===== src/rtl/gray_pkg.sv =====
// Shared constants and helpers for the binary/Gray conversion slice.
// gray2bin and popcount serve as independent checking models.
package gray_pkg;

  localparam int GRAY_DEFAULT_WIDTH = 4;

  function automatic logic [31:0] bin2gray(
    input logic [31:0] bin
  );
    return bin ^ (bin >> 1);
  endfunction

  // Prefix XOR from the MSB down undoes the Gray mapping.
  function automatic logic [31:0] gray2bin(
    input logic [31:0] gray
  );
    logic [31:0] b;
    b[31] = gray[31];
    for (int i = 30; i >= 0; i--) begin
      b[i] = b[i+1] ^ gray[i];
    end
    return b;
  endfunction

  function automatic logic [5:0] popcount(
    input logic [31:0] v
  );
    logic [5:0] n;
    n = '0;
    for (int i = 0; i < 32; i++) begin
      n = n + 6'(v[i]);
    end
    return n;
  endfunction

endpackage


===== src/rtl/gray_xor_stage.sv =====
// Combinational binary-to-reflected-Gray mapping.
// The MSB passes through; each lower bit is XORed with its upper neighbour.
module gray_xor_stage #(
  parameter int WIDTH = 4
) (
  input  logic [WIDTH-1:0] bin_i,
  output logic [WIDTH-1:0] gray_o
);

  assign gray_o = bin_i ^ (bin_i >> 1);

endmodule


===== src/rtl/gray_encoder.sv =====
// Registered binary-to-Gray converter with valid qualifier.
// Also flags whether each new code is one bit away from the last.
module gray_encoder
  import gray_pkg::*;
#(
  parameter int WIDTH = GRAY_DEFAULT_WIDTH
) (
  input  logic             clk,
  input  logic             rst,
  input  logic [WIDTH-1:0] binary_num,
  input  logic             in_valid,
  output logic [WIDTH-1:0] gray_code,
  output logic             out_valid,
  output logic             adjacent
);

  logic [WIDTH-1:0] conv_gray;
  logic [WIDTH-1:0] gray_d, gray_q;
  logic             valid_d, valid_q;
  logic             adj_d, adj_q;
  logic             have_d, have_q;

  gray_xor_stage #(
    .WIDTH (WIDTH)
  ) u_xor (
    .bin_i  (binary_num),
    .gray_o (conv_gray)
  );

  // gray_q holds across idle cycles, so it doubles as history.
  always_comb begin
    gray_d  = gray_q;
    valid_d = 1'b0;
    adj_d   = 1'b0;
    have_d  = have_q;
    if (in_valid) begin
      gray_d  = conv_gray;
      valid_d = 1'b1;
      adj_d   = have_q && $onehot(conv_gray ^ gray_q);
      have_d  = 1'b1;
    end
  end

  always_ff @(posedge clk) begin
    if (rst) begin
      gray_q  <= '0;
      valid_q <= 1'b0;
      adj_q   <= 1'b0;
      have_q  <= 1'b0;
    end else begin
      gray_q  <= gray_d;
      valid_q <= valid_d;
      adj_q   <= adj_d;
      have_q  <= have_d;
    end
  end

  assign gray_code = gray_q;
  assign out_valid = valid_q;
  assign adjacent  = adj_q;

endmodule


===== config.mk =====
export PLATFORM = asap7
export DESIGN_NAME = gray_encoder
export DESIGN_NICKNAME = d
export VERILOG_FILES = /design/src/rtl/gray_pkg.sv /design/src/rtl/gray_xor_stage.sv /design/src/rtl/gray_encoder.sv
export SDC_FILE = /design/constraint.sdc
export NUM_CORES = 1
export LEC_CHECK = 0
export BUFFER_PORTS_ARGS = -buffer_cell BUFx4_ASAP7_75t_R
export CORE_AREA = 1 1 5.1 5.3
export CORNER = TC
export CTS_BUF_LIST = BUFx8_ASAP7_75t_R
export DETAILED_ROUTE_END_ITERATION = 8
export DIE_AREA = 0 0 6.1 6.3
export GPL_ROUTABILITY_DRIVEN = 0
export PLACE_DENSITY = 0.56
export SLEW_MARGIN = 20
export SYNTH_ARGS = -nofsm -noshare
export SYNTH_HDL_FRONTEND = slang
export SYNTH_SLANG_ARGS = --single-unit

===== constraint.sdc =====
# times in ps, capacitances in fF
create_clock -name clk -period 285 [get_ports clk]
set_clock_uncertainty 15 [all_clocks]
set_input_delay 28.5 -clock clk [delete_from_list [all_inputs] [get_ports clk]]
set_output_delay 28.5 -clock clk [all_outputs]
set_load 10 [all_outputs]

==> reports/metrics.yaml, run 1 <==
drc_errors: 0
max_slew_margin: 0.874
start_kind: "register"
dr.pass1.iters: 2
root_buffer: "BUFx8"
yosys_warnings: 1
synth_flop_cell: "DFFHQNx1"
hpwl_um: 70.3
critPathMaxStageDelay_ps: 63
start_util: 0.347
ys_ff_latch: 7
synthTopCellsByCount: "INVx1 (10), DFFHQNx1 (7), XNOR2x2 (6), OA211x2 (5), NAND2x1 (4)"
wl_m3_um: 37
cp_data_required_time_ps: 299
crit_fanout: 3
totalPowerFinal_mw: 0.110
cts_hold_buffers: 0
rsz0062_at_grt: "false"
clk_latency_ps: 41
clock-sinks: 7
dieHeight_um: 6.30
setup_viol: 0
first_iter_violations: 12
fmax_ghz: 4.57
area_growth_pct: 45.6
grt.m4_usage: 0.0367
wl_m2_um: 30
dr_wl_m4_um: 12
dieWidth_um: 6.10
critPathArrivalTime_ps: 233
grt_start_max_net_pins: 11
post-place-cells: 83
peakVddDrop_mv: 3.93
ant_nets: 0
busiest_layer: "M3"
grt_pass1_vias: 419
hold_slack_ps: 14.1
htree_levels: 1
cap_violations: 0
grt_usage: 0.0333
vias: 363
path_cells: "XNOR2x2 > NAND3x1 > OA211x2 > AND4x2"
synth_area_leaders: "DFFHQNx1 (36%), XNOR2x2 (17%), OA211x2 (10%)"
via_per_inst: 4.17
endpoint_kind: "register"
yosysSeqAreaShare: 0.359
grt_util_m3: 0.0618
fin_crit_ps: 219
rrSetupSlack_ps: 66
regArea_um2: 2.04
worst_pin_slew_ps: 40.3
grt_overflow_total: 0
synth_fp_nets: 49
multi_input_area_um2: 3.13
die_area_um2: 38.4
postCtsSetupRepairBufs: 0
core_um2: 16.4
diodes: 0
slew_viol_final: 0
ys_types: 13
grtUsagem2: 0.0512
hp-class: "input port to register"
avgSynthCellArea_um2: 0.135
outcome: "completed"
instances_no_fill: 87
top_level_ports: 13
rows: 15
yosys.area.top_type: "DFFHQNx1"
worstSetupPathType: "register to register"
layout-drive-gt1-share: 0.526
fin_nets: 65
syn_area_um2: 5.69
cts_buffers: 3
p_leak_nw: 6.70
synthCells: 42
powerDensity_nw_per_um2: 13300
fin_tns_setup_ps: 0
clkTransAtPathRegs_ps: 10
drt_wl_total_um: 85
port_buffers: 12
clockBufferDepth: 2
netlist.area_leader.share: 0.359
finalHoldViolCount: 0
grt_pass1_wl_um: 153
cts_tree: "done"
async_flop_share: 0
critPathSlowestCell: "DFFHQNx1"
period_share: 0.768
cts_resized: 0
synth.most_common_cell: "INVx1"
fill_cells: 103
wl_per_cell_um: 0.977
==> layer usage <==
layer,vias to the layer above,share of wire
M2,187,0.35
M1,154,-
M5,0,0.047
M3,16,0.44
M7,-,0
M4,6,0.14
M6,0,0
==> through the flow <==
step,worst slack [ps],util,cell area (um^2)
after floorplan,64.5,-,5.69
after global placement,63.2,0.470,7.71
after detailed placement,60.9,0.470,7.71
after CTS,65.5,0.505,8.28
after global routing,62.0,0.505,8.28
final,66.0,0.505,8.28
==> cell families after synthesis <==
| group | synth area share |
|---|---|
| AOI/OAI and AO/OA | 0.121 |
| xor gates and xnor gates | 0.290 |
| DFF | 0.359 |
| buffers and inverters | 0.0897 |
| and+or+nand+nor | 0.141 |
==> cell usage in the layout, fill, tap and decap left out <==
master / Yosys / layout
AND2x2: 1 / 1
NAND2x1: 4 / 4
OA21x2: 1 / 1
AND4x2: 1 / 1
OA211x2: 5 / 5
BUFx4: 0 / 12
INVx1: 10 / 11
XNOR2x2: 6 / 6
DFFHQNx1: 7 / 7
XOR2x2: 1 / 1
NAND3x1: 1 / 1
BUFx8: 0 / 3
OR3x1: 1 / 1
XNOR2x1: 3 / 3
==> registers in the layout, summed over array words and instances, names as in the netlist <==
signal	cells
have_q	1
adjacent	1
gray_code	4
out_valid	1
==> final timing paths <==
| path | from | to | cells after the start |
|---|---|---|---|
| max reg2reg | gray_code[1]$_SDFFE_PP0P_ | adjacent$_SDFF_PP0_ | 4 |
| max | gray_code[1]$_SDFFE_PP0P_ | adjacent$_SDFF_PP0_ | 4 |
| min reg2reg | have_q$_SDFFE_PP0P_ | adjacent$_SDFF_PP0_ | 2 |
| min | in_valid | out_valid$_SDFF_PP0_ | 2 |
==> critical path, delay by kind of cell, from the launching register on <==
kind | cells | cell delay [ps]
XOR/XNOR | 1 | 48
AO/OA/AOI/OAI | 1 | 28
AND/OR/NAND/NOR | 2 | 53
flip-flops | 1 | 63
==> layout make-up <==
| type | instances | share of cell area |
|---|---|---|
| clock inverter | 1 | 0.00528 |
| clock buffer | 3 | 0.0634 |
| tap | 30 | 0.106 |
| sequential | 7 | 0.246 |
| timing repair buffer | 12 | 0.148 |
| inverter | 10 | 0.0528 |
| multi-input combinational | 24 | 0.379 |
==> power by group <==
group | switching, mW | internal [mW] | total (mW) | leakage [nW]
logic | 0.0149 | 0.0149 | 0.0298 | 4.37
registers | 0.00136 | 0.0314 | 0.0328 | 1.59
clock network | 0.0117 | 0.0361 | 0.0478 | 0.742
Power figures use the tool's default switching activity.
==> run 2: changes to the inputs <==
==> constraint.sdc (replaced) <==
# times in ps, capacitances in fF
create_clock -name clk -period 220 [get_ports clk]
set_clock_uncertainty 15 [all_clocks]
set_input_delay 22 -clock clk [delete_from_list [all_inputs] [get_ports clk]]
set_output_delay 22 -clock clk [all_outputs]
set_load 10 [all_outputs]
==> run 2 against run 1 <==
  * Fmax increased by 4.3%
  * Routed wire length unchanged
  * Sequential power increased by 29%
  * Hold slack got worse by 6.9 ps
  * Flip-flop and latch count unchanged
==> reports/metrics.yaml, run 2 (synthesized netlist as in run 1, its figures left out) <==
outcome: "completed"
final_common_cell: "BUFx4"
dr_wl_m4_um: 12
critPathArrivalTime_ps: 226
critical_path.top_delay_family: "XOR/XNOR gates"
htree_levels: 1
grt_pass1_wl_um: 147
period_share: 0.954
crit_fanout: 4
slew_viol_final: 0
rsz0062_at_grt: "false"
grtUsagem2: 0.0525
layout_common_cells: "BUFx4 (12), INVx1 (11), DFFHQNx1 (7), XNOR2x2 (6), OA211x2 (5)"
fin_crit_ps: 210
grt_start_max_net_pins: 11
cts_hold_buffers: 0
hp-class: "input port to register"
cap_violations: 0
finalHoldViolCount: 0
path_buf_inv: 0
pwr-share-seq: 0.292
worst_pin_slew_ps: 37.5
first_iter_violations: 1
top_level_ports: 13
fin_nets: 66
grt_util_m3: 0.0529
grt_usage: 0.0335
power.switching_mw: 0.0373
path_cells: "XNOR2x2 > XNOR2x1 > OA211x2 > AND4x2"
cts_buffers: 3
die_area_um2: 38.4
peakVddDrop_mv: 3.64
drt_wl_total_um: 85
diodes: 0
hpwl_um: 70.2
p_sw_frac: 0.258
p_int_mw: 0.107
largest_register_ffs: 4
cts_tree: "done"
fmax_ghz: 4.76
grt.m4_usage: 0.0321
grt_overflow_total: 0
start_util: 0.347
clk_latency_ps: 41
grt_pass1_vias: 415
endpoint_kind: "register"
cp_data_required_time_ps: 236
rows: 15
wl_m2_um: 28
dr.pass1.iters: 2
max_slew_margin: 0.883
postCtsSetupRepairBufs: 0
critPathSlowestCell: "DFFHQNx1"
cts_resized: 0
clkTransAtPathRegs_ps: 10
place_ws_ps: 4.55
wl_m3_um: 37
vias: 378
area_growth_pct: 47.2
fin_tns_setup_ps: 0
dieWidth_um: 6.10
via_per_inst: 4.30
pwr-share-comb: 0.273
port_buffers: 12
drc_errors: 0
busiest_layer: "M3"
dieHeight_um: 6.30
core_um2: 16.4
layout-drive-gt1-share: 0.534
root_buffer: "BUFx8"
p_leak_nw: 6.84
pwr-share-clk: 0.435
powerDensity_nw_per_um2: 17300
worstSetupPathType: "register to register"
setup_viol: 0
start_kind: "register"
clock-sinks: 7
clockBufferDepth: 2
wl_per_cell_um: 0.966
ant_nets: 0
critPathMaxStageDelay_ps: 54
worst_slack_ps: 10.0
==> run 2: changes by cell type in the layout (fill, tap and decap cells not counted), sizes merged <==
cell,previous run,this run
BUF,15,16
==> run 2: metal layers <==
layer  vias up  share of wire
M1         157              -
M2         191           0.33
M3          20           0.44
M4           8           0.14
M5           2          0.059
M6           0              0
M7           -              0
==> run 2: cell type report <==
cell class                      instances  area, um^2
Clock buffer                            3       0.525
Clock inverter                          1      0.0437
Fill cell                              95        8.03
Inverter                               10       0.437
Multi-Input combinational cell         24        3.13
Sequential cell                         7        2.04
Tap cell                               30       0.875
Timing Repair Buffer                   13        1.31
==> run 2: path summary, 6_finish.rpt <==
kind	startpoint	end	slack, ps	cells past startpoint
hold / removal	in_valid	out_valid$_SDFF_PP0_	7	2
setup / recovery	gray_code[0]$_SDFFE_PP0P_	adjacent$_SDFF_PP0_	10	4
hold reg to reg	have_q$_SDFFE_PP0P_	adjacent$_SDFF_PP0_	45	2
setup reg to reg	gray_code[0]$_SDFFE_PP0P_	adjacent$_SDFF_PP0_	10	4
==> run 2: power by group through the flow <==
stage	sequential (mW)	combinational, mW	clock, mW
after floorplan	0.0431	0.0303	0
after global placement	0.0431	0.0397	0
after detailed placement	0.0431	0.0397	0
after CTS	0.0423	0.0397	0.0635
after global routing	0.0424	0.0409	0.0653
final	0.0423	0.0394	0.0628
==> run 2: worst reg2reg max path: cells and delay by family, from the launching register on <==
family | cells | stage delay (ps)
AOI/OAI and AO/OA | 1 | 28
xor gates and xnor gates | 2 | 68
DFF | 1 | 54
and+or+nand+nor | 1 | 34
==> run 2: stage by stage <==
stage,instances,instance area [um^2],power [mW],hold slack [ps],util
2_1_floorplan,42,5.69,0.0734,24.0,-
3_3_place_gp,84,7.80,0.0827,46.5,0.476
3_5_place_dp,84,7.80,0.0828,46.5,0.476
4_1_cts,88,8.37,0.146,7.25,0.510
5_1_grt,88,8.37,0.149,8.26,0.510
6_report,88,8.37,0.145,7.21,0.510
==> run 3: changes to the inputs <==
--- a/config.mk
+++ b/config.mk
@@ -5,14 +5,14 @@
 export SDC_FILE = /design/constraint.sdc
 export NUM_CORES = 1
 export LEC_CHECK = 0
-export BUFFER_PORTS_ARGS = -buffer_cell BUFx4_ASAP7_75t_R
 export CORE_AREA = 1 1 5.1 5.3
 export CORNER = TC
 export CTS_BUF_LIST = BUFx8_ASAP7_75t_R
 export DETAILED_ROUTE_END_ITERATION = 8
 export DIE_AREA = 0 0 6.1 6.3
+export DONT_BUFFER_PORTS = 1
 export GPL_ROUTABILITY_DRIVEN = 0
-export PLACE_DENSITY = 0.56
+export PLACE_DENSITY = 0.49
 export SLEW_MARGIN = 20
 export SYNTH_ARGS = -nofsm -noshare
 export SYNTH_HDL_FRONTEND = slang
==> run 3 against run 2 <==
  * Total power decreased by 2.9%
  * Core utilization fell by 4.0 points
  * Critical path depth unchanged
==> reports/metrics.yaml, run 3 (synthesized netlist as in run 1, its figures left out) <==
outcome: "completed"
critical_path.top_delay_family: "XOR/XNOR gates"
p_int_mw: 0.104
finalHoldViolCount: 0
drt_wl_total_um: 90
hp-class: "input port to register"
grt_usage: 0.0360
root_buffer: "BUFx8"
worst_pin_slew_ps: 96.0
critPathMaxStageDelay_ps: 54
multi_input_area_um2: 3.13
fmax_ghz: 4.75
drc_errors: 0
endpoint_kind: "register"
path_buf_inv: 0
rsz0062_at_grt: "false"
whs_endpoint: "gray_code[3]$_SDFFE_PP0P_"
grt_start_max_net_pins: 11
min_from: "binary_num[3]"
power.switching_mw: 0.0360
postCtsSetupRepairBufs: 0
hpwl_um: 75.3
cp_data_required_time_ps: 234
rr_worst_depth: 4
start_kind: "register"
instances_no_fill: 83
worstSetupPathType: "register to register"
path_cells: "XNOR2x2 > XNOR2x1 > OA211x2 > AND4x2"
critPathArrivalTime_ps: 225
p_leak_nw: 5.89
fin_nets: 61
peakVddDrop_mv: 5.50
whs_path_depth: 3
totalPowerFinal_mw: 0.140
largest_register_ffs: 4
clockBufferDepth: 2
layout-drive-gt1-share: 0.491
pwr-share-clk: 0.445
r2r-end: "adjacent$_SDFF_PP0_"
cts_tree: "done"
top_level_ports: 13
fin_tns_setup_ps: 0
rows: 15
cts_buffers: 3
setup_viol: 0
pwr-share-seq: 0.301
regArea_um2: 2.04
clk_latency_ps: 41
clock-sinks: 7
die_area_um2: 38.4
p_sw_frac: 0.257
dieHeight_um: 6.30
fin_crit_ps: 211
grt_overflow_total: 0
rrSetupSlack_ps: 9
grt_pass1_wl_um: 159
dieWidth_um: 6.10
via_per_inst: 4.40
cts_hold_buffers: 3
pwr-share-comb: 0.255
first_iter_violations: 4
period_share: 0.957
crit_fanout: 4
worstReg2RegStart: "gray_code[0]$_SDFFE_PP0P_"
slew_viol_final: 0
clkTransAtPathRegs_ps: 10
vias: 365
start_util: 0.347
post-place-cells: 76
ant_nets: 0
port_buffers: 0
dr.pass1.iters: 2
powerDensity_nw_per_um2: 18200
diodes: 0
area_growth_pct: 35.6
path_depth: 4
cts_resized: 0
layout_common_cells: "INVx1 (11), DFFHQNx1 (7), XNOR2x2 (6), OA211x2 (5), BUFx3 (5)"
final_common_cell: "INVx1"
fill_cells: 85
wl_per_cell_um: 1.08
critPathSlowestCell: "DFFHQNx1"
core_um2: 16.4
max_slew_margin: 0.700
cap_violations: 0
grt_pass1_vias: 414
htree_levels: 1
[run 3: cell count changes in the layout (fill, tap and decap cells not counted), sizes merged]
cell / delta
BUF: -5
[run 3: area by class of cell]
cell class,count,share of cell area
Multi-Input combinational cell,24,0.406
Timing Repair Buffer,8,0.0851
Inverter,10,0.0567
Tap cell,30,0.113
Clock inverter,1,0.00567
Clock buffer,3,0.0681
Sequential cell,7,0.265
[run 3: tightest hold or removal path, delay by kind of cell]
kind                   cells  cell delay (ps)
and+or+nand+nor            1                7
AOI/OAI and AO/OA          1               34
buffers and inverters      1                5
[run 3: how the worst max path moves through the flow]
stage	slack, ps	end	from
after floorplan	0.7	adjacent$_SDFF_PP0_	gray_code[1]$_SDFFE_PP0P_
after global placement	6	adjacent$_SDFF_PP0_	gray_code[0]$_SDFFE_PP0P_
after detailed placement	5	adjacent$_SDFF_PP0_	gray_code[0]$_SDFFE_PP0P_
after CTS	10	adjacent$_SDFF_PP0_	gray_code[0]$_SDFFE_PP0P_
after global routing	3	adjacent$_SDFF_PP0_	gray_code[0]$_SDFFE_PP0P_
final	9	adjacent$_SDFF_PP0_	gray_code[0]$_SDFFE_PP0P_
[run 3: per-layer routing]
layer | up-vias | routed length [um] | track usage
M7 | - | 0 | 0
M6 | 0 | 0 | 0
M5 | 0 | 6 | 0.0207
M4 | 8 | 9 | 0.0356
M3 | 19 | 42 | 0.0700
M2 | 191 | 32 | 0.0522
M1 | 147 | - | -
[run 3: power by group through the flow]
stage | Clock (mW) | Combinational [mW] | Sequential [mW]
floorplan | 0 | 0.0303 | 0.0431
global placement | 0 | 0.0337 | 0.0430
detailed placement | 0 | 0.0341 | 0.0431
CTS | 0.0630 | 0.0359 | 0.0422
global route | 0.0643 | 0.0370 | 0.0425
finish | 0.0624 | 0.0357 | 0.0422
[run 3: through the flow]
stage	area, um^2	setup WS [ps]	hold WS, ps	utilization
after floorplan	5.69	0.673	24.0	-
final	7.71	9.44	1.19	0.470
after CTS	7.71	9.66	1.10	0.470
after global routing	7.71	2.86	1.52	0.470
after global placement	6.93	5.96	16.5	0.422
after detailed placement	6.93	4.57	16.6	0.422
